This run uses the ASAP7 PDK with modified .lib files. The gates' delay, capacitance and power values were changed, so the results differ from those of the original ASAP7. The other PDK files (.lef, .gds, wire RC) are unchanged.

File: config.mk
export PLATFORM = asap7
export DESIGN_NAME = conv_out_arbiter
export DESIGN_NICKNAME = d
export VERILOG_FILES = /design/src/rtl/conv_arb_pkg.sv /design/src/rtl/rr_priority_pick.sv /design/src/rtl/conv_out_arbiter.sv
export SDC_FILE = /design/constraint.sdc
export NUM_CORES = 1
export LEC_CHECK = 0
export BC_NLDM_LIB_FILES = /design/modified/asap7sc7p5t_AO_RVT_FF_nldm_211120.lib /design/modified/asap7sc7p5t_INVBUF_RVT_FF_nldm_220122.lib /design/modified/asap7sc7p5t_OA_RVT_FF_nldm_211120.lib /design/modified/asap7sc7p5t_SIMPLE_RVT_FF_nldm_211120.lib /design/modified/asap7sc7p5t_SEQ_RVT_FF_nldm_220123.lib
export BUFFER_PORTS_ARGS = -buffer_cell BUFx2_ASAP7_75t_R
export CELL_PAD_IN_SITES_DETAIL_PLACEMENT = 2
export CELL_PAD_IN_SITES_GLOBAL_PLACEMENT = 2
export CORE_UTILIZATION = 31
export CORNER = BC
export CTS_BUF_LIST = BUFx2_ASAP7_75t_R
export DETAILED_ROUTE_END_ITERATION = 12
export HOLD_SLACK_MARGIN = 12.0
export PLACE_DENSITY = 0.95
export SYNTH_ARGS = -nofsm -noshare
export SYNTH_HDL_FRONTEND = slang
export SYNTH_HIERARCHICAL = 1
export SYNTH_MINIMUM_KEEP_SIZE = 0
export SYNTH_SLANG_ARGS = --single-unit
File: constraint.sdc
# times in ps, capacitances in fF
create_clock -name clk -period 520 [get_ports clk]
set_input_delay 104 -clock clk [delete_from_list [all_inputs] [get_ports clk]]
set_output_delay 104 -clock clk [all_outputs]
set_load 3 [all_outputs]
File: src/rtl/conv_arb_pkg.sv
// Shared state type and default sizing for the convolution output arbiter.
package conv_arb_pkg;

    localparam int DEF_OUTW  = 24;
    localparam int DEF_NREQ  = 4;
    localparam int DEF_BURST = 8;

    typedef enum logic {
        StIdle,
        StBurst
    } arb_state_e;

endpackage

File: src/rtl/rr_priority_pick.sv
// Rotating-priority search: first asserted req after index `last`, wrapping around.
module rr_priority_pick #(
    parameter int NREQ = 4,
    parameter int LOGN = $clog2(NREQ)
) (
    input  logic [NREQ-1:0] req,
    input  logic [LOGN-1:0] last,
    output logic            found,
    output logic [LOGN-1:0] idx
);

    logic [LOGN-1:0] cand;

    always_comb begin
        found = 1'b0;
        idx   = '0;
        cand  = '0;
        // Scan farthest-first so the nearest requester after `last` is the final winner.
        for (int k = NREQ; k >= 1; k--) begin
            cand = LOGN'((int'(last) + k) % NREQ);
            if (req[cand]) begin
                found = 1'b1;
                idx   = cand;
            end
        end
    end

endmodule

File: src/rtl/conv_out_arbiter.sv
// Round-robin burst arbiter merging NREQ lane FIFOs onto one registered AXI-stream port.
module conv_out_arbiter
    import conv_arb_pkg::*;
#(
    parameter int  OUTW  = DEF_OUTW,
    parameter int  NREQ  = DEF_NREQ,
    parameter int  BURST = DEF_BURST,
    localparam int LOGN  = $clog2(NREQ)
) (
    input  logic                 clk,
    input  logic                 reset,
    input  logic [NREQ*OUTW-1:0] IN_AXIS_TDATA,
    input  logic [NREQ-1:0]      IN_AXIS_TVALID,
    output logic [NREQ-1:0]      IN_AXIS_TREADY,
    output logic [OUTW-1:0]      OUT_AXIS_TDATA,
    output logic                 OUT_AXIS_TVALID,
    output logic [LOGN-1:0]      OUT_AXIS_TID,
    output logic                 OUT_AXIS_TLAST,
    input  logic                 OUT_AXIS_TREADY
);

    localparam int              CNTW     = $clog2(BURST);
    localparam logic [CNTW-1:0] LastBeat = CNTW'(BURST - 1);

    arb_state_e      state_q, state_d;
    logic [LOGN-1:0] grant_q, grant_d;
    logic [LOGN-1:0] last_grant_q, last_grant_d;
    logic [CNTW-1:0] count_q, count_d;
    logic [OUTW-1:0] data_q, data_d;
    logic [LOGN-1:0] tid_q, tid_d;
    logic            tlast_q, tlast_d;
    logic            valid_q, valid_d;

    logic            pick_found;
    logic [LOGN-1:0] pick_idx;
    logic            in_burst;
    logic            slot_open;
    logic            xfer;

    rr_priority_pick #(
        .NREQ (NREQ),
        .LOGN (LOGN)
    ) u_pick (
        .req   (IN_AXIS_TVALID),
        .last  (last_grant_q),
        .found (pick_found),
        .idx   (pick_idx)
    );

    // Ready depends only on state and the output slice, never on the lane valids.
    always_comb begin
        in_burst       = (state_q == StBurst);
        slot_open      = !valid_q || OUT_AXIS_TREADY;
        IN_AXIS_TREADY = '0;
        if (in_burst) begin
            IN_AXIS_TREADY[grant_q] = slot_open;
        end
        xfer = in_burst && slot_open && IN_AXIS_TVALID[grant_q];
    end

    always_comb begin
        state_d      = state_q;
        grant_d      = grant_q;
        last_grant_d = last_grant_q;
        count_d      = count_q;
        data_d       = data_q;
        tid_d        = tid_q;
        tlast_d      = tlast_q;
        valid_d      = valid_q && !OUT_AXIS_TREADY;

        unique case (state_q)
            StIdle: begin
                if (pick_found) begin
                    grant_d = pick_idx;
                    count_d = '0;
                    state_d = StBurst;
                end
            end
            StBurst: begin
                if (xfer) begin
                    data_d  = IN_AXIS_TDATA[int'(grant_q) * OUTW +: OUTW];
                    tid_d   = grant_q;
                    tlast_d = (count_q == LastBeat);
                    valid_d = 1'b1;
                    count_d = count_q + 1'b1;
                    if (count_q == LastBeat) begin
                        last_grant_d = grant_q;
                        state_d      = StIdle;
                    end
                end else if (slot_open) begin
                    // Granted lane ran dry: give the port up without a TLAST.
                    last_grant_d = grant_q;
                    state_d      = StIdle;
                end
            end
            default: state_d = StIdle;
        endcase
    end

    always_ff @(posedge clk) begin
        if (!reset) begin
            state_q      <= StIdle;
            grant_q      <= '0;
            last_grant_q <= LOGN'(NREQ - 1);
            count_q      <= '0;
            data_q       <= '0;
            tid_q        <= '0;
            tlast_q      <= 1'b0;
            valid_q      <= 1'b0;
        end else begin
            state_q      <= state_d;
            grant_q      <= grant_d;
            last_grant_q <= last_grant_d;
            count_q      <= count_d;
            data_q       <= data_d;
            tid_q        <= tid_d;
            tlast_q      <= tlast_d;
            valid_q      <= valid_d;
        end
    end

    assign OUT_AXIS_TDATA  = data_q;
    assign OUT_AXIS_TVALID = valid_q;
    assign OUT_AXIS_TID    = tid_q;
    assign OUT_AXIS_TLAST  = tlast_q;

endmodule

File: asap7_excerpts/config.mk
# Excerpt of asap7/config.mk
# The design's config.mk overrides what is set with ?=.
export DONT_USE_CELLS          = *x1p*_ASAP7* *xp*_ASAP7*
export DONT_USE_CELLS          += SDF* ICG*
export PLACE_DENSITY ?= 0.60
export MIN_ROUTING_LAYER       ?= M2
export MIN_CLK_ROUTING_LAYER   ?= M4
export MAX_ROUTING_LAYER       ?= M7
File: asap7_excerpts/tech.lef
# Excerpt of asap7/lef/asap7_tech_1x_201209.lef
LAYER M1
  TYPE ROUTING ;
  DIRECTION VERTICAL ;
  PITCH 0.036 ;
  WIDTH 0.018 ;
END M1
LAYER M2
  TYPE ROUTING ;
  DIRECTION HORIZONTAL ;
  WIDTH 0.018 ;
  PITCH 0.045 0.036 ;
END M2
LAYER M3
  TYPE ROUTING ;
  DIRECTION VERTICAL ;
  PITCH 0.036 ;
  WIDTH 0.018 ;
END M3
LAYER M4
  TYPE ROUTING ;
  DIRECTION HORIZONTAL ;
  PITCH 0.048 ;
  WIDTH 0.024 ;
END M4
LAYER M5
  TYPE ROUTING ;
  DIRECTION VERTICAL ;
  PITCH 0.048 ;
  WIDTH 0.024 ;
END M5
LAYER M6
  TYPE ROUTING ;
  DIRECTION HORIZONTAL ;
  PITCH 0.064 ;
  WIDTH 0.032 ;
END M6
LAYER M7
  TYPE ROUTING ;
  DIRECTION VERTICAL ;
  PITCH 0.064 ;
  WIDTH 0.032 ;
  TYPE ROUTING ;
  DIRECTION VERTICAL ;
END M7
# Excerpt of asap7/lef/asap7sc7p5t_28_R_1x_220121a.lef
SITE asap7sc7p5t
  CLASS CORE ;
  SIZE 0.054 BY 0.270 ;
END asap7sc7p5t
File: asap7_excerpts/setRC.tcl
# Excerpt of asap7/setRC.tcl
# Resistance in kohm and capacitance in fF, per um of wire. Final timing uses extracted values instead.
set_layer_rc -layer M2 -resistance 4.62311E-02 -capacitance 1.84542E-01
set_layer_rc -layer M3 -resistance 3.63251E-02 -capacitance 1.53955E-01
set_layer_rc -layer M4 -resistance 2.03083E-02 -capacitance 1.89434E-01
set_layer_rc -layer M5 -resistance 1.93005E-02 -capacitance 1.71593E-01
set_layer_rc -layer M6 -resistance 1.18619E-02 -capacitance 1.76146E-01
set_layer_rc -layer M7 -resistance 1.25311E-02 -capacitance 1.47030E-01
set_wire_rc -signal -resistance 3.23151E-02 -capacitance 1.73323E-01
set_wire_rc -clock -resistance 5.13971E-02 -capacitance 1.44549E-01
File: asap7_excerpts/modified/cells.lib
/* modified .lib (not the original values) */
/* Excerpt of the modified library that the flow read. Cells: for some kinds of gate, the type with
   the most total area after synthesis of run 1. Some cells of the worst setup path after layout of
   run 1 are included. Some of that path's arcs have their delay table, with only the index points
   near the path's slews and loads. The other tables are samples, cut to their first index points.
   All files have the units and conditions of the first. Everything else is left out. */
/* /design/modified/asap7sc7p5t_AO_RVT_FF_nldm_211120.lib (modified) */
library (asap7sc7p5t_AO_RVT_FF_nldm_211120) {
  delay_model : table_lookup;
  capacitive_load_unit (1,ff);
  leakage_power_unit : "1pW";
  time_unit : "1ps";
  voltage_unit : "1V";
  nom_voltage : 0.77;
  lu_table_template (delay_template_7x7_x1) {
    variable_1 : input_net_transition;
    variable_2 : total_output_net_capacitance;
  }
  power_lut_template (power_template_7x7_x1) {
    variable_1 : input_transition_time;
    variable_2 : total_output_net_capacitance;
  }
  cell (AO21x1_ASAP7_75t_R) {
    area : 0.08748;
    leakage_power () {
      value : 43.468;
    }
    pin (Y) {
      direction : output;
      function : "(A1 * A2) + (B)";
      timing () {
        related_pin : "A1";
        timing_sense : positive_unate;
        timing_type : combinational;
        cell_rise (delay_template_7x7_x1) {
          index_1 ("5, 10");
          index_2 ("0.72, 1.44");
          values ( \
            "22.1499, 26.2361", \
            "23.7271, 27.8199" \
          );
        }
      }
      internal_power () {
        related_pin : "B";
        when : "(!A1 * !A2)";
        rise_power (power_template_7x7_x1) {
          index_1 ("5, 10, 20");
          index_2 ("0.72, 1.44");
          values ( \
            "0.193073, 0.202156", \
            "0.183802, 0.191276", \
            "0.178374, 0.185149" \
          );
        }
      }
    }
    pin (A1) {
      direction : input;
      capacitance : 0.415405;
    }
    pin (A2) {
      direction : input;
      capacitance : 0.424896;
    }
    pin (B) {
      direction : input;
      capacitance : 0.42509;
    }
  }
}
/* /design/modified/asap7sc7p5t_INVBUF_RVT_FF_nldm_220122.lib (modified) */
library (asap7sc7p5t_INVBUF_RVT_FF_nldm_211120) {
  lu_table_template (delay_template_7x7_x1) {
    variable_1 : input_net_transition;
    variable_2 : total_output_net_capacitance;
  }
  cell (BUFx2_ASAP7_75t_R) {
    area : 0.0729;
    leakage_power () {
      value : 61.7548;
    }
    pin (Y) {
      direction : output;
      function : "A";
      timing () {
        related_pin : "A";
        timing_sense : positive_unate;
        timing_type : combinational;
        cell_rise (delay_template_7x7_x1) {
          index_1 ("10, 20, 40");
          index_2 ("2.88, 5.76");
          values ( \
            "30.5279, 38.0375", \
            "35.5024, 42.9929", \
            "42.4267, 49.942" \
          );
        }
      }
    }
    pin (A) {
      direction : input;
      capacitance : 0.536649;
    }
  }
  cell (INVx1_ASAP7_75t_R) {
    area : 0.04374;
    leakage_power () {
      value : 35.5517;
    }
    pin (Y) {
      direction : output;
      function : "!A";
    }
    pin (A) {
      direction : input;
      capacitance : 0.64953;
    }
  }
  cell (INVx2_ASAP7_75t_R) {
    area : 0.05832;
    pin (Y) {
      direction : output;
      function : "!A";
      timing () {
        related_pin : "A";
        timing_sense : negative_unate;
        timing_type : combinational;
        cell_rise (delay_template_7x7_x1) {
          index_1 ("40, 80, 160");
          index_2 ("5.76, 11.52");
          values ( \
            "37.2418, 53.4044", \
            "50.0423, 71.9092", \
            "67.9119, 97.4764" \
          );
        }
      }
    }
    pin (A) {
      direction : input;
      capacitance : 1.25443;
    }
  }
}
/* /design/modified/asap7sc7p5t_OA_RVT_FF_nldm_211120.lib (modified) */
library (asap7sc7p5t_OA_RVT_FF_nldm_211120) {
  lu_table_template (delay_template_7x7_x1) {
    variable_1 : input_net_transition;
    variable_2 : total_output_net_capacitance;
  }
  cell (OA211x2_ASAP7_75t_R) {
    area : 0.11664;
    leakage_power () {
      value : 91.1921;
    }
    pin (Y) {
      direction : output;
      function : "(A1 * B * C) + (A2 * B * C)";
      timing () {
        related_pin : "A1";
        timing_sense : positive_unate;
        timing_type : combinational;
        cell_rise (delay_template_7x7_x1) {
          index_1 ("5, 10");
          index_2 ("1.44, 2.88");
          values ( \
            "38.5244, 44.2646", \
            "41.3496, 46.8993" \
          );
        }
      }
    }
    pin (A1) {
      direction : input;
      capacitance : 0.384228;
    }
    pin (A2) {
      direction : input;
      capacitance : 0.404997;
    }
    pin (B) {
      direction : input;
      capacitance : 0.310282;
    }
    pin (C) {
      direction : input;
      capacitance : 0.317555;
    }
  }
}
/* /design/modified/asap7sc7p5t_SIMPLE_RVT_FF_nldm_211120.lib (modified) */
library (asap7sc7p5t_SIMPLE_RVT_FF_nldm_250407) {
  lu_table_template (delay_template_7x7) {
    variable_1 : input_net_transition;
    variable_2 : total_output_net_capacitance;
  }
  power_lut_template (power_template_7x7) {
    variable_1 : input_transition_time;
    variable_2 : total_output_net_capacitance;
  }
  cell (AND2x2_ASAP7_75t_R) {
    area : 0.08748;
    cell_leakage_power : 99.6146;
    leakage_power () {
      value : 99.6146;
    }
    pin (Y) {
      direction : output;
      function : "(A * B)";
      internal_power () {
        related_pin : "B";
        rise_power (power_template_7x7) {
          index_1 ("5, 10");
          index_2 ("1.44, 2.88, 5.76");
          values ( \
            "0.652546, 0.674337, 0.69531", \
            "0.642678, 0.661726, 0.684822" \
          );
        }
      }
    }
    pin (A) {
      direction : input;
      capacitance : 0.384558;
    }
    pin (B) {
      direction : input;
      capacitance : 0.392367;
    }
  }
  cell (AND3x1_ASAP7_75t_R) {
    area : 0.08748;
    pin (Y) {
      direction : output;
      function : "(A * B * C)";
      timing () {
        related_pin : "B";
        timing_sense : positive_unate;
        timing_type : combinational;
        cell_rise (delay_template_7x7) {
          index_1 ("20, 40");
          index_2 ("0.72, 1.44");
          values ( \
            "25.2573, 28.626", \
            "28.7406, 32.2002" \
          );
        }
      }
    }
    pin (A) {
      direction : input;
      capacitance : 0.444259;
    }
    pin (B) {
      direction : input;
      capacitance : 0.416464;
    }
    pin (C) {
      direction : input;
      capacitance : 0.438884;
    }
  }
  cell (NAND2x1_ASAP7_75t_R) {
    area : 0.08748;
    cell_leakage_power : 54.7671;
    leakage_power () {
      value : 54.7671;
    }
    pin (Y) {
      direction : output;
      function : "(!A) + (!B)";
      timing () {
        related_pin : "A";
        timing_sense : negative_unate;
        timing_type : combinational;
        cell_rise (delay_template_7x7) {
          index_1 ("5, 10");
          index_2 ("0.72, 1.44, 2.88");
          values ( \
            "12.8732, 16.197, 22.6578", \
            "15.594, 18.9376, 25.4425" \
          );
        }
      }
    }
    pin (A) {
      direction : input;
      capacitance : 0.927923;
    }
    pin (B) {
      direction : input;
      capacitance : 0.929273;
    }
  }
  cell (NOR2x1_ASAP7_75t_R) {
    area : 0.08748;
    cell_leakage_power : 46.7904;
    leakage_power () {
      value : 46.7904;
    }
    pin (Y) {
      direction : output;
      function : "(!A * !B)";
      timing () {
        related_pin : "A";
        timing_sense : negative_unate;
        timing_type : combinational;
        cell_rise (delay_template_7x7) {
          index_1 ("5, 10, 20");
          index_2 ("0.72, 1.44");
          values ( \
            "12.0814, 15.4451", \
            "14.2515, 17.7225", \
            "17.0472, 21.1856" \
          );
        }
      }
    }
    pin (A) {
      direction : input;
      capacitance : 0.871552;
    }
    pin (B) {
      direction : input;
      capacitance : 0.883352;
    }
  }
  cell (OR2x2_ASAP7_75t_R) {
    area : 0.08748;
    cell_leakage_power : 79.0313;
    leakage_power () {
      value : 79.0313;
    }
    pin (Y) {
      direction : output;
      function : "(A) + (B)";
      timing () {
        related_pin : "A";
        timing_sense : positive_unate;
        timing_type : combinational;
        cell_rise (delay_template_7x7) {
          index_1 ("5, 10");
          index_2 ("1.44, 2.88");
          values ( \
            "24.9965, 29.1182", \
            "27.7277, 31.8388" \
          );
        }
      }
    }
    pin (A) {
      direction : input;
      capacitance : 0.57986;
    }
    pin (B) {
      direction : input;
      capacitance : 0.577762;
    }
  }
}
/* /design/modified/asap7sc7p5t_SEQ_RVT_FF_nldm_220123.lib (modified) */
library (asap7sc7p5t_SEQ_RVT_FF_nldm_220123) {
  lu_table_template (delay_template_7x7) {
    variable_1 : input_net_transition;
    variable_2 : total_output_net_capacitance;
  }
  power_lut_template (passive_power_template_7x1) {
    variable_1 : input_transition_time;
  }
  cell (DFFHQNx1_ASAP7_75t_R) {
    area : 0.2916;
    leakage_power () {
      value : 90.4188;
    }
    pin (QN) {
      direction : output;
      function : "IQN";
      timing () {
        related_pin : "CLK";
        timing_sense : non_unate;
        timing_type : rising_edge;
        cell_fall (delay_template_7x7) {
          index_1 ("20, 40, 80");
          index_2 ("11.52, 23.04, 46.08");
          values ( \
            "99.3278, 138.288, 214.676", \
            "104.918, 143.897, 220.284", \
            "112.3, 151.307, 227.7" \
          );
        }
      }
    }
    pin (CLK) {
      direction : input;
      capacitance : 0.396728;
      internal_power () {
        when : "(!D * !QN)";
        fall_power (passive_power_template_7x1) {
          index_1 ("5, 10, 20");
          values ( \
            "0.846728, 0.839893, 0.83381" \
          );
        }
      }
    }
    pin (D) {
      direction : input;
      capacitance : 0.472226;
    }
    ff (IQN,IQNN) {
      clocked_on : "CLK";
      next_state : "!D";
    }
  }
}
# results with the modified .lib
## Word-level counts from Yosys, hierarchy flattened

Index checks and enable logic that the tools add are counted.
W data, S select, Z words.

| word-level totals | value |
|---|---|
| bits of input ports | 103 |
| word-level logic and storage cells | 73 |
| bits in registers | 36 |

| operators by class | value |
|---|---|
| multiply operators | 1 |
| reduce and logical (&&, ||, !) cells | 12 |
| multiplexer cells | 34 |
| bitwise gates (word level) | 2 |
| equal/unequal tests | 4 |
| $add $sub $neg | 5 |
| shift-type cells | 1 |
| $lt $le $gt $ge | 6 |

Operators by type and width:

| operator | count |
|---|---|
| $shiftx A96 B8 Y24 | 1 |
| $mux W1 | 16 |
| $lt A2 B3 Y1 const B | 5 |
| $mux W2 | 7 |
| $bmux W1 S2 | 5 |
| $mux W3 | 2 |
| $pmux W3 S2 | 1 |
| $reduce_and A2 Y1 | 3 |
| $add A2 B1 Y2 const B | 2 |
| $add A2 B2 Y2 const B | 2 |
| $and A4 B4 Y4 | 1 |
| $logic_and A1 B1 Y1 | 4 |
| $mul A2 B2 Y4 const B | 1 |
| $mux W4 | 1 |
| $ne A2 B1 Y1 const B | 2 |
| $add A3 B1 Y3 const B | 1 |
| $eq A3 B3 Y1 const B | 1 |
| $reduce_and A3 Y1 | 1 |
| $demux W1 S2 | 1 |
| $ge A2 B1 Y1 const B | 1 |
| $logic_not A1 Y1 | 2 |
| $ne A2 B2 Y1 const B | 1 |
| $pmux W1 S2 | 1 |
| $reduce_bool A2 Y1 | 1 |
| other kinds (2) | 2 |

## Depth between registers and ports, before layout

Gate-level depths: netlist of run 1.

| logic depth | value |
|---|---|
| depth after elaboration | 9 |
| mapped depth | 8 |
| mapped depth without buffers | 6 |

## Modules after synthesis

Netlist of run 1, hierarchy kept.

By module, submodules not included:

| module | cells each | area an instance (um2) | times used |
|---|---|---|---|
| conv_out_arbiter | 375 | 39.687 | 1 |
| rr_priority_pick | 17 | 1.400 | 1 |

## Least setup slack after synthesis of run 1

Ideal clock, no wire load.

| path | value |
|---|---|
| path type | input -> register |
| start point | in IN_AXIS_TVALID[0] |
| end point | reg data_q[19] (netlist: OUT_AXIS_TDATA[19]) |
| path buffers | 3 |
| arrival | 378.2 ps |
| stages | 7 |
| path slack | 127.3 ps |
| data required time | 505.6 ps |
| path through | NAND2x1 OA211x2 OR3x2 BUFx6f BUFx6f OA211x2 BUFx2 |

| between the ends | value |
|---|---|
| cells in the longest elaborated chain, start to end | 4 |

RTL lines:

| what | RTL line | RTL |
|---|---|---|
| start: declaration | conv_out_arbiter.sv:13 | `input logic [NREQ-1:0] IN_AXIS_TVALID,` |
| $bmux W1 S2 | conv_out_arbiter.sv:58 | `xfer = in_burst && slot_open && IN_AXIS_TVALID[grant_q];` |
| $mux W1 (implied by the code) | conv_out_arbiter.sv:58 |  |
| $logic_and A1 B1 Y1 | conv_out_arbiter.sv:58 |  |
| $reduce_and A2 Y1 (no source line) | - |  |
| end signal: assignment | conv_out_arbiter.sv:115 | `data_q <= data_d;` |
| end: declaration | conv_out_arbiter.sv:29 | `logic [OUTW-1:0] data_q, data_d;` |

Every way passes these cells. The select of a mux whose other input is x is not followed.
A chain may end at the register's enable or synchronous reset.

## Final worst setup path of run 1

| path | value |
|---|---|
| start point | reg grant_q[1] |
| end point | out IN_AXIS_TREADY[2] |

| between the ends | value |
|---|---|
| cells in the longest elaborated chain, start to end | 6 |
| elaborated cells on any way between the ends | 7 |

RTL lines:

| what | RTL line | RTL |
|---|---|---|
| start: declaration | conv_out_arbiter.sv:26 | `logic [LOGN-1:0] grant_q, grant_d;` |
| start signal: assignment | conv_out_arbiter.sv:112 | `grant_q <= grant_d;` |
| $lt A2 B3 Y1 (implied by the code) / $ge A2 B1 Y1 (equally long branches) | conv_out_arbiter.sv:56 | `IN_AXIS_TREADY[grant_q] = slot_open;` |
| $logic_and A1 B1 Y1 (implied by the code) | conv_out_arbiter.sv:56 |  |
| $mux W1 (implied by the code) | conv_out_arbiter.sv:56 |  |
| $demux W1 S2 * | conv_out_arbiter.sv:56 |  |
| $and A4 B4 Y4 (no source line) * | - |  |
| $mux W4 * | conv_out_arbiter.sv:55 | `if (in_burst) begin` |
| end: declaration | conv_out_arbiter.sv:14 | `output logic [NREQ-1:0] IN_AXIS_TREADY,` |

Mark *: on every way between the ends. The rest lies on a longest branch, timed or not.

## The excerpt's cells in the synthesized netlist of run 1

Cells by type:

| library cell | count | area of all instances (um2) |
|---|---|---|
| DFFHQNx1 | 36 | 10.498 |
| AO21x1 | 57 | 4.986 |
| AND2x2 | 49 | 4.287 |
| BUFx2 | 52 | 3.791 |
| OA211x2 | 32 | 3.732 |
| NAND2x1 | 30 | 2.624 |
| OR2x2 | 26 | 2.274 |
| INVx1 | 43 | 1.881 |
| NOR2x1 | 10 | 0.875 |
| AND3x1 | 6 | 0.525 |
| types not in the excerpt (15) | 51 | 5.613 |
| total | 392 | 41.086 |

## Slew, load and delay along the final worst setup path of run 1

Extracted parasitics: loads include the wires, and delays are computed at the effective capacitance, not at the whole load.

| launch | value |
|---|---|
| path type | register -> output |
| launch clock arrival | 70.0 ps |

Arcs:

| library cell | pins | edge in and out | wire delay to the input (ps) | slew at the input (ps) | fanout | load capacitance (fF) | arc delay (ps) |
|---|---|---|---|---|---|---|---|
| DFFHQNx1 | CLK->QN | rise->fall | 0.0 | 37.8 | 21 | 13.89 | 111.4 |
| INVx2 | A->Y | fall->rise | 0.9 | 114.7 | 14 | 8.72 | 70.1 |
| BUFx6f | A->Y | rise->rise | 0.3 | 93.7 | 19 | 12.04 | 52.5 |
| AND3x1 | B->Y | rise->rise | 2.8 | 34.2 | 1 | 0.57 | 27.0 |
| BUFx2 | A->Y | rise->rise | 0.0 | 12.7 | 1 | 3.31 | 32.8 |

| at the end point | value |
|---|---|
| arrival | 368.2 ps |
| data required time | 416.0 ps |
| path slack | 47.8 ps |

# results with the modified .lib
==> run summary, run 1 <==
outcome: completed
largest cells by area after synthesis: DFFHQNx1_ASAP7_75t_R, AO21x1_ASAP7_75t_R, AND2x2_ASAP7_75t_R
clock network latency to the later pin of the worst-skew pair: 72 ps
fraction of registers with async set/reset: 0
most frequently used flop master after synthesis: DFFHQNx1_ASAP7_75t_R
Starting Density: 0.316
final setup violation count: 0
Placed Cells: 560
wire length per cell after detailed routing: 1.95 um
y dimension of the die: 13.5 um
highest-count cells in the layout ignoring fill and taps: BUFx2_ASAP7_75t_R, AO21x1_ASAP7_75t_R, AND2x2_ASAP7_75t_R
Yosys top cell area share: 0.256
overall global routing resource usage: 0.0752
die extent in x: 13.5 um
Data required, critical path: 416 ps
post-route minimum period: 472 ps
FF+latch count, synth: 36
post-CTS repair timing setup buffer count: 0
max frequency: 2.12 GHz
period utilisation layout: 0.908
least setup slack across all paths after layout: 47.8 ps
adder-cell share of the synthesized area: 0
I/O Buffers: 134
I/O pins: 135
number of global-route vias before repair: 3670
Clock transition at path regs: 42 ps
summed area of non-filler cells in the final layout: 50.1 um^2
xor and xnor area share after synthesis: 0
compound-gate portion of the synthesized area: 0.302
Sink Count: 36
most frequent standard cell in the layout excluding fill and tap cells: BUFx2_ASAP7_75t_R
power per standard cell area: 7760 nW/um^2
combinational cell fraction of total power: 0.482
Ant. Diodes: 0
number of resized instances in the post-cts repair step: 0
Cell Count, Final, Fillers Out: 568
buffer type at the clock tree root: BUFx2_ASAP7_75t_R
standard cell area after detailed placement: 49.6 um^2
total negative slack for setup checks: 0 ps
layout overhead on the synthesized area: 22.0%
number of iterations in the first detailed-routing pass: 2
share of synthesized area occupied by flip-flops and latches: 0.256
Rel. slew slack: 0.585
Worst EP arrival: 368 ps
capture point of the worst reg-to-reg path: OUT_AXIS_TDATA[18]$_SDFFE_PN0P_
power dissipated by switching net loads: 0.000109 W
switching share of power: 0.282
final WL: 1110 um
Yosys cell types: 25
Total Die Area: 183 um^2
core region area: 130 um^2
row cnt: 42
combinational family with the most area after synthesis: compound AO/OA/AOI/OAI gates
maximum number of pins on one net before global-route repair: 39
final-stage net count: 586
Max Clock Skew: 6.75 ps
number of stages on the worst hold path: 3
syn avg cell area: 0.105 um^2
startpoint-to-endpoint class of the critical path: reg -> out
launching element type of the critical path: flop
endpoint class of the critical path: primary output
# hold bufs at CTS: 0
DRC viols: 0
path depth of the worst reg2reg path: 6
Cells after Synth: 392
count of vias placed by the detailed router: 3474
internal power: 0.000279 W
Crit Reg-Reg Startpoint: grant_q[1]$_SDFFE_PN0P_
setup slack after placement: 52.7 ps
leakage power: 24.9 nW
final global-route overflow total: 0
share of total power in the clock network: 0.117
final-report max-slew violation count: 0
half-perimeter wire length of the detailed placement result: 885 um
RSZ-0062 raised after global routing: false
final hold vios: 0
Yosys warning total: 33
wire length of the first global-routing pass: 1760 um
buffers from clock root to sink, at most: 2
Simple-Gate Fraction of Synth Area: 0.286
register area: 10.5 um^2
total of max-cap violations: 0
maximum vdd ir drop: 1.42 mV
combined area of all synthesized cells: 41.1 um^2
number of vias per cell after detailed routing: 6.12
final-layout worst hold slack: 74.2 ps
net count after synthesis: 495
number of design-rule violations left by the first detailed-router iteration: 34
global placement routability congestion: 0.544
TritonCTS Buffers: 5
worst-case hold path end point: OUT_AXIS_TVALID$_SDFF_PN0_
type of the tightest min-delay check: in -> reg
share of power burned in registers: 0.401
Antenna Nets Post-Route: 0
slack of the worst reg-to-reg path: 71 ps
clock tree from TritonCTS: built
count of fill cells added during filler insertion: 890
measured slew at the worst slew-check pin: 133 ps
H-tree Lvls: 2
library cell occupying the most area in the post-synthesis netlist: DFFHQNx1_ASAP7_75t_R
fraction of final layout cells with drive strength greater than 1: 0.591
Critical Path Fanout Max: 21
area occupied by multi-input gates: 24.1 um^2
hold wc startpoint: OUT_AXIS_TREADY
[layout make-up]
class	count	share of cell area
multi-input cells	254	0.482
repair buffers	142	0.210
flip-flops and latches	36	0.209
well taps	84	0.0489
inverters	44	0.0393
clock buffers	5	0.00727
clock inverters	3	0.00320
[layer usage]
layer  up-vias  track usage  wire length [um]
M5           0       0.0316                72
M7           -            0                 0
M4          72       0.0265                91
M2        1783        0.158               437
M3         183        0.151               508
M1        1436            -                 -
M6           0            0                 0
[cells in the mapped netlist (2+ instances only)]
master	instances
NAND2x1_ASAP7_75t_R	30
OA21x2_ASAP7_75t_R	26
BUFx3_ASAP7_75t_R	3
AND3x1_ASAP7_75t_R	6
OR3x1_ASAP7_75t_R	6
AND2x2_ASAP7_75t_R	49
AO32x1_ASAP7_75t_R	2
OA211x2_ASAP7_75t_R	32
AOI21x1_ASAP7_75t_R	2
BUFx6f_ASAP7_75t_R	3
INVx1_ASAP7_75t_R	43
BUFx2_ASAP7_75t_R	52
NOR2x1_ASAP7_75t_R	10
AO21x1_ASAP7_75t_R	57
DFFHQNx1_ASAP7_75t_R	36
OR2x2_ASAP7_75t_R	26
[power by group through the flow]
stage / clock network [W] / logic, W / registers [W]
final: 0.0000453 / 0.000187 / 0.000156
after global routing: 0.0000500 / 0.000198 / 0.000157
after CTS: 0.0000466 / 0.000190 / 0.000156
after detailed placement: 0 / 0.000189 / 0.000161
after global placement: 0 / 0.000185 / 0.000160
after floorplan: 0 / 0.000163 / 0.000158
[critical path, cell delays in order, from the launching register on]
cell	delay, ps
DFFHQNx1_ASAP7_75t_R	111
INVx2_ASAP7_75t_R	70
BUFx6f_ASAP7_75t_R	53
AND3x1_ASAP7_75t_R	27
BUFx2_ASAP7_75t_R	33
[cell families (layout without fill, tap and decap cells)]
logic type | Yosys count | in the layout
AOI/OAI and AO/OA | 122 | 122
DFF | 36 | 36
buffers and inverters | 102 | 194
and+or+nand+nor | 132 | 132
[per-stage QoR]
stage / util / total power, W
global placement: 0.382 / 0.000345
detailed placement: 0.382 / 0.000350
CTS: 0.386 / 0.000392
finish: 0.386 / 0.000389
global route: 0.386 / 0.000405
floorplan: - / 0.000320
[worst max path at each step]
stage / slack [ps] / endpoint / startpoint
floorplan: 127 / OUT_AXIS_TDATA[19]$_SDFFE_PN0P_ / IN_AXIS_TVALID[0]
global placement: 64 / count_q[2]$_SDFFE_PN0P_ / IN_AXIS_TVALID[0]
detailed placement: 53 / count_q[2]$_SDFFE_PN0P_ / IN_AXIS_TVALID[0]
CTS: 39 / IN_AXIS_TREADY[2] / grant_q[1]$_SDFFE_PN0P_
global route: 23 / IN_AXIS_TREADY[2] / grant_q[1]$_SDFFE_PN0P_
finish: 48 / IN_AXIS_TREADY[2] / grant_q[1]$_SDFFE_PN0P_
[flip-flops by register name, indices dropped and copies added (netlist names)]
name,count
OUT_AXIS_TDATA,24
count_q,3
OUT_AXIS_TID,2
grant_q,2
last_grant_q,2
OUT_AXIS_TLAST,1
OUT_AXIS_TVALID,1
in_burst,1
(Power assumes the default switching activity.)
==> inputs of run 2 (changes only) <==
- REMOVE_ABC_BUFFERS: default -> 1
# results with the modified .lib
==> run 2 against run 1 <==
- register-to-register slack better by 4 ps
- via count down 1.8%
- wire length fell by 3.2%
- worst setup slack gained 0.46 ps
- sequential power barely moved
- highest routed layer unchanged
==> run summary, run 2 (same netlist as run 1, synthesis figures left out) <==
outcome: completed (unchanged)
post-CTS repair timing setup buffer count: 0 (unchanged)
delay of the slowest cell on the worst path: 118 ps (was 111 ps)
layout overhead on the synthesized area: 21.4% (was 22.0%)
RSZ-0062 raised after global routing: false (unchanged)
final setup violation count: 0 (unchanged)
M2 Routed Length: 373 um (was 437 um)
utilization after layout: 0.384 (was 0.386)
M4 track demand over resource: 0.0349 (was 0.0265)
post-route minimum period: 472 ps (about the same)
maximum vdd ir drop: 1.54 mV (was 1.42 mV)
half-perimeter wire length of the detailed placement result: 889 um (was 885 um)
final-stage net count: 584 (was 586)
crit path cell chain: INVx2, AND3x1, BUFx2 (was INVx2, BUFx6f, AND3x1, BUFx2)
switching share of power: 0.279 (was 0.282)
clock network latency to the later pin of the worst-skew pair: 70 ps (was 72 ps)
core region area: 130 um^2 (unchanged)
M2 track demand over resource: 0.138 (was 0.158)
clock tree from TritonCTS: built (unchanged)
launching element type of the critical path: flop (unchanged)
H-tree Lvls: 2 (unchanged)
path depth of the worst reg2reg path: 6 (unchanged)
buffer type at the clock tree root: BUFx2_ASAP7_75t_R (unchanged)
type of the tightest min-delay check: reg -> reg (was in -> reg)
global-route track usage on M3: 0.160 (was 0.151)
final-report max-slew violation count: 0 (unchanged)
final WL: 1070 um (was 1110 um)
Ant. Diodes: 0 (unchanged)
row cnt: 42 (unchanged)
number of iterations in the first detailed-routing pass: 4 (was 2)
fraction of final layout cells with drive strength greater than 1: 0.591 (about the same)
Worst EP arrival: 368 ps (about the same)
most used routing layer: M3 (was M2)
Antenna Nets Post-Route: 0 (unchanged)
total M4 wirelength after detailed routing: 98 um (was 91 um)
measured slew at the worst slew-check pin: 191 ps (was 133 ps)
period utilisation layout: 0.907 (was 0.908)
wire length of the first global-routing pass: 1750 um (was 1760 um)
number of design-rule violations left by the first detailed-router iteration: 66 (was 34)
power per standard cell area: 7710 nW/um^2 (was 7760 nW/um^2)
worst-case hold path end point: OUT_AXIS_TLAST$_SDFFE_PN0P_ (was OUT_AXIS_TVALID$_SDFF_PN0_)
Crit Reg-Reg Startpoint: grant_q[0]$_SDFFE_PN0P_ (was grant_q[1]$_SDFFE_PN0P_)
highest-count cells in the layout ignoring fill and taps: BUFx2_ASAP7_75t_R, AO21x1_ASAP7_75t_R, AND2x2_ASAP7_75t_R (unchanged)
leakage power: 24.8 nW (was 24.9 nW)
I/O pins: 135 (unchanged)
Starting Density: 0.316 (unchanged)
maximum number of pins on one net before global-route repair: 52 (was 39)
flip-flop count of the largest register after layout: 24 (unchanged)
final hold vios: 0 (unchanged)
number of stages on the worst hold path: 1 (was 3)
number of resized instances in the post-cts repair step: 0 (unchanged)
I/O Buffers: 134 (unchanged)
slack of the worst reg-to-reg path: 75 ps (was 71 ps)
M3 wire len: 532 um (was 508 um)
hold wc startpoint: OUT_AXIS_TLAST$_SDFFE_PN0P_ (was OUT_AXIS_TREADY)
Rel. slew slack: 0.403 (was 0.585)
# hold bufs at CTS: 0 (unchanged)
capture point of the worst reg-to-reg path: OUT_AXIS_TDATA[12]$_SDFFE_PN0P_ (was OUT_AXIS_TDATA[18]$_SDFFE_PN0P_)
endpoint class of the critical path: primary output (unchanged)
wire length per cell after detailed routing: 1.90 um (was 1.95 um)
Critical Path Fanout Max: 51 (was 21)
Sink Count: 36 (unchanged)
internal power: 0.000277 W (was 0.000279 W)
share of total power in the clock network: 0.114 (was 0.117)
buffers from clock root to sink, at most: 2 (unchanged)
Max Clock Skew: 5.37 ps (was 6.75 ps)
Data required, critical path: 416 ps (about the same)
final global-route overflow total: 0 (unchanged)
critical path buffer and inverter count: 2 (was 3)
power dissipated by switching net loads: 0.000107 W (was 0.000109 W)
combinational cell fraction of total power: 0.483 (was 0.482)
Clock transition at path regs: 40 ps (was 42 ps)
DRC viols: 0 (unchanged)
most frequent standard cell in the layout excluding fill and tap cells: BUFx2_ASAP7_75t_R (unchanged)
share of power burned in registers: 0.403 (was 0.401)
master of the slowest instance on the critical path: INVx2_ASAP7_75t_R (was DFFHQNx1_ASAP7_75t_R)
TritonCTS Buffers: 5 (unchanged)
total of max-cap violations: 0 (unchanged)
startpoint-to-endpoint class of the critical path: reg -> out (unchanged)
max frequency: 2.12 GHz (about the same)
count of vias placed by the detailed router: 3410 (was 3474)
global placement routability congestion: 0.527 (was 0.544)
critical path's top delay family: buffers and inverters (unchanged)
total negative slack for setup checks: 0 ps (unchanged)
die extent in x: 13.5 um (unchanged)
number of global-route vias before repair: 3795 (was 3670)
y dimension of the die: 13.5 um (unchanged)
overall global routing resource usage: 0.0747 (was 0.0752)
Total Die Area: 183 um^2 (unchanged)
number of vias per cell after detailed routing: 6.02 (was 6.12)
## run 2: cell types whose count changed in the layout (fill, tap and decap cells not counted)
cell / before / now
INVx3_ASAP7_75t_R: 2 / 1
BUFx3_ASAP7_75t_R: 7 / 6
BUFx6f_ASAP7_75t_R: 1 / 0
INVx2_ASAP7_75t_R: 1 / 3
INVx1_ASAP7_75t_R: 44 / 43
## run 2: power groups by stage
stage                     Combinational, W  Sequential, W   Clock, W
after floorplan                   0.000146       0.000163          0
after global placement            0.000184       0.000160          0
after detailed placement          0.000187       0.000160          0
after CTS                         0.000188       0.000155  0.0000456
after global routing              0.000196       0.000157  0.0000489
final                             0.000186       0.000155  0.0000440
## run 2: worst max path at each step
stage	cells past startpoint	endpoint	from
2_1_floorplan	5	count_q[1]$_SDFFE_PN0P_	grant_q[0]$_SDFFE_PN0P_
3_3_place_gp	7	count_q[2]$_SDFFE_PN0P_	IN_AXIS_TVALID[0]
3_5_place_dp	7	count_q[2]$_SDFFE_PN0P_	IN_AXIS_TVALID[0]
4_1_cts	3	IN_AXIS_TREADY[2]	grant_q[1]$_SDFFE_PN0P_
5_1_grt	3	IN_AXIS_TREADY[2]	grant_q[1]$_SDFFE_PN0P_
6_report	3	IN_AXIS_TREADY[2]	grant_q[1]$_SDFFE_PN0P_
## run 2: cell type report
cell class / instances / area, um^2
Timing Repair Buffer: 140 / 10.3
Fill cell: 890 / 79.9
Clock inverter: 3 / 0.160
Clock buffer: 5 / 0.365
Sequential cell: 36 / 10.5
Tap cell: 84 / 2.45
Inverter: 44 / 1.97
Multi-Input combinational cell: 254 / 24.1
## run 2: through the flow
step	cells	instance area, um^2	total power [W]	hold WS (ps)	setup WS [ps]
final	566	49.9	0.000385	71.7	48.2
after global routing	566	49.9	0.000401	74.1	20.5
after CTS	566	49.9	0.000389	71.7	37.2
after detailed placement	558	49.4	0.000347	68.5	66.5
after global placement	558	49.4	0.000343	68.1	74.9
after floorplan	334	36.6	0.000309	64.6	-108
## run 2: worst register-to-register path, stage by stage (launching register included)
cell and delay (ps):
DFFHQNx1_ASAP7_75t_R 75, INVx3_ASAP7_75t_R 47, OA211x2_ASAP7_75t_R 102, OR3x2_ASAP7_75t_R 53, BUFx3_ASAP7_75t_R 64, NAND2x1_ASAP7_75t_R 41, OA211x2_ASAP7_75t_R 47
## run 2: per-layer routing
metal | vias to the layer above | share of wire
M7 | - | 0
M6 | 0 | 0
M5 | 0 | 0.064
M4 | 78 | 0.091
M3 | 169 | 0.50
M2 | 1731 | 0.35
M1 | 1432 | -
==> inputs of run 3 (changes only) <==
- ABC_AREA: default -> 1
- CORE_UTILIZATION: 31 -> 32
# results with the modified .lib
==> run 3 against run 2 <==
- first-iteration DRC count shrank 38%
- total power up 31%
- die area shrank 8.2%
- critical path type unchanged
- critical endpoint is now IN_AXIS_TREADY[1]
- largest power group unchanged
- highest routed layer unchanged
==> run summary, run 3 <==
combinational cell fraction of total power: 0.571 (was 0.483)
clock network latency to the later pin of the worst-skew pair: 71 ps (was 70 ps)
post-route minimum period: 445 ps (was 472 ps)
fraction of registers with async set/reset: 0 (unchanged)
M2 Routed Length: 352 um (was 373 um)
post-CTS repair timing setup buffer count: 0 (unchanged)
power dissipated by switching net loads: 0.000184 W (was 0.000107 W)
largest cells by area after synthesis: DFFHQNx1_ASAP7_75t_R, AO22x1_ASAP7_75t_R, AOI21x1_ASAP7_75t_R (was DFFHQNx1_ASAP7_75t_R, AO21x1_ASAP7_75t_R, AND2x2_ASAP7_75t_R)
total negative slack for setup checks: 0 ps (unchanged)
I/O Buffers: 134 (unchanged)
Critical Path Fanout Max: 25 (was 51)
TritonCTS Buffers: 5 (unchanged)
final-report max-slew violation count: 0 (unchanged)
hold wc startpoint: OUT_AXIS_TLAST$_SDFFE_PN0P_ (unchanged)
Total Die Area: 168 um^2 (was 183 um^2)
Starting Density: 0.325 (was 0.316)
buffer type at the clock tree root: BUFx2_ASAP7_75t_R (unchanged)
Worst EP arrival: 341 ps (was 368 ps)
DRC viols: 0 (unchanged)
die extent in x: 12.9 um (was 13.5 um)
master of the slowest instance on the critical path: DFFHQNx1_ASAP7_75t_R (was INVx2_ASAP7_75t_R)
overall global routing resource usage: 0.0808 (was 0.0747)
share of total power in the clock network: 0.088 (was 0.114)
utilization after layout: 0.421 (was 0.384)
count of vias placed by the detailed router: 3192 (was 3410)
number of vias per cell after detailed routing: 6.17 (was 6.02)
launching element type of the critical path: flop (unchanged)
maximum vdd ir drop: 2.62 mV (was 1.54 mV)
combined area of all synthesized cells: 38.3 um^2 (was 41.1 um^2)
Crit Reg-Reg Startpoint: last_grant_q[0]$_SDFFE_PN1P_ (was grant_q[0]$_SDFFE_PN0P_)
outcome: completed (unchanged)
maximum number of pins on one net before global-route repair: 33 (was 52)
total M4 wirelength after detailed routing: 134 um (was 98 um)
Cells after Synth: 308 (was 392)
row cnt: 40 (was 42)
syn avg cell area: 0.124 um^2 (was 0.105 um^2)
switching share of power: 0.365 (was 0.279)
final global-route overflow total: 0 (unchanged)
y dimension of the die: 12.9 um (was 13.5 um)
type of the tightest min-delay check: reg -> reg (unchanged)
share of power burned in registers: 0.341 (was 0.403)
final-stage net count: 540 (was 584)
# hold bufs at CTS: 0 (unchanged)
power per standard cell area: 10200 nW/um^2 (was 7710 nW/um^2)
most frequent cells after synthesis: AO22x1_ASAP7_75t_R, INVx1_ASAP7_75t_R, NAND2x1_ASAP7_75t_R (was AO21x1_ASAP7_75t_R, BUFx2_ASAP7_75t_R, AND2x2_ASAP7_75t_R)
fraction of final layout cells with drive strength greater than 1: 0.405 (was 0.591)
internal power: 0.000320 W (was 0.000277 W)
number of resized instances in the post-cts repair step: 0 (unchanged)
leakage power: 19.9 nW (was 24.8 nW)
period utilisation layout: 0.856 (was 0.907)
endpoint class of the critical path: primary output (unchanged)
top-count cell post-synth: AO22x1_ASAP7_75t_R (was AO21x1_ASAP7_75t_R)
Yosys warning total: 33 (unchanged)
FF+latch count, synth: 36 (unchanged)
most frequent standard cell in the layout excluding fill and tap cells: BUFx2_ASAP7_75t_R (unchanged)
delay of the slowest cell on the worst path: 77 ps (was 118 ps)
Max Clock Skew: 6.29 ps (was 5.37 ps)
final WL: 1060 um (was 1070 um)
Yosys cell types: 26 (was 25)
wire length of the first global-routing pass: 1740 um (was 1750 um)
startpoint-to-endpoint class of the critical path: reg -> out (unchanged)
Ant. Diodes: 0 (unchanged)
I/O pins: 135 (unchanged)
M3 wire len: 510 um (was 532 um)
post-layout total power: 0.000504 W (was 0.000385 W)
RSZ-0062 raised after global routing: false (unchanged)
measured slew at the worst slew-check pin: 187 ps (was 191 ps)
H-tree Lvls: 2 (unchanged)
Rel. slew slack: 0.414 (was 0.403)
clock tree from TritonCTS: built (unchanged)
Sink Count: 36 (unchanged)
Yosys top cell area share: 0.274 (was 0.256)
Antenna Nets Post-Route: 0 (unchanged)
Clock transition at path regs: 41 ps (was 40 ps)
final setup violation count: 0 (unchanged)
highest-count cells in the layout ignoring fill and taps: BUFx2_ASAP7_75t_R, AO22x1_ASAP7_75t_R, NAND2x1_ASAP7_75t_R (was BUFx2_ASAP7_75t_R, AO21x1_ASAP7_75t_R, AND2x2_ASAP7_75t_R)
global placement routability congestion: 0.538 (was 0.527)
total of max-cap violations: 0 (unchanged)
half-perimeter wire length of the detailed placement result: 876 um (was 889 um)
share of synthesized area occupied by flip-flops and latches: 0.274 (was 0.256)
number of global-route vias before repair: 3648 (was 3795)
layout overhead on the synthesized area: 29.4% (was 21.4%)
wire length per cell after detailed routing: 2.06 um (was 1.90 um)
library cell occupying the most area in the post-synthesis netlist: DFFHQNx1_ASAP7_75t_R (unchanged)
buffers from clock root to sink, at most: 2 (unchanged)
flip-flop count of the largest register after layout: 24 (unchanged)
count of fill cells added during filler insertion: 791 (was 890)
Data required, critical path: 416 ps (about the same)
final-layout worst hold slack: 61.8 ps (was 71.7 ps)
core region area: 118 um^2 (was 130 um^2)
crit path cell chain: INVx1, NOR2x1, BUFx3, AND2x2, BUFx2 (was INVx2, AND3x1, BUFx2)
max frequency: 2.25 GHz (was 2.12 GHz)
most frequently used flop master after synthesis: DFFHQNx1_ASAP7_75t_R (unchanged)
final hold vios: 0 (unchanged)
Worst setup startpoint: grant_q[1]$_SDFFE_PN0P_ (unchanged)
number of design-rule violations left by the first detailed-router iteration: 41 (was 66)
number of iterations in the first detailed-routing pass: 3 (was 4)
==> run 3: layer usage <==
metal | share of wire | global-route usage
M4 | 0.13 | 0.0548
M7 | 0 | 0
M3 | 0.48 | 0.167
M6 | 0 | 0
M2 | 0.33 | 0.147
M5 | 0.062 | 0.0274
==> run 3: final cells by class <==
class	count	area (um^2)	share of cell area
Multi-Input combinational cell	209	23.8	0.480
Sequential cell	36	10.5	0.212
Timing Repair Buffer	140	10.4	0.209
Tap cell	80	2.33	0.0470
Inverter	45	2.10	0.0423
Clock buffer	6	0.437	0.00882
Clock inverter	1	0.0583	0.00118
==> run 3: cells by family after synthesis <==
| kind of cell | Yosys count | share of synthesized area |
|---|---|---|
| XOR/XNOR | 3 | 0.0129 |
| buffers and inverters | 63 | 0.105 |
| flip-flops | 36 | 0.274 |
| AO/OA/AOI/OAI | 133 | 0.424 |
| AND/OR/NAND/NOR | 73 | 0.184 |
==> run 3: stage by stage <==
step	cell area [um^2]	cells	setup WS (ps)
floorplan	36.4	290	85.0
global placement	49.1	510	121
detailed placement	49.1	510	112
CTS	49.6	517	69.2
global route	49.6	517	55.0
finish	49.6	517	74.8
==> run 3: final timing paths <==
check / endpoint / slack, ps / cells after the start
worst max-delay path: IN_AXIS_TREADY[1] / 75 / 5
worst min-delay path: OUT_AXIS_TLAST$_SDFFE_PN0P_ / 62 / 1
worst max register to register: in_burst$_SDFF_PN0_ / 119 / 10
worst min register to register: OUT_AXIS_TLAST$_SDFFE_PN0P_ / 62 / 1
==> run 3: power by group through the flow <==
stage	Sequential, W	Combinational [W]	Clock [W]
global placement	0.000176	0.000286	0
CTS	0.000172	0.000291	0.0000458
global route	0.000173	0.000304	0.0000484
floorplan	0.000175	0.000236	0
detailed placement	0.000177	0.000290	0
finish	0.000172	0.000287	0.0000444
==> run 3: worst max-delay path: cells and delay by family (launching register included) <==
family        cells  cell delay [ps]
buf+inv           3              135
flops             1               77
simple gates      2               55
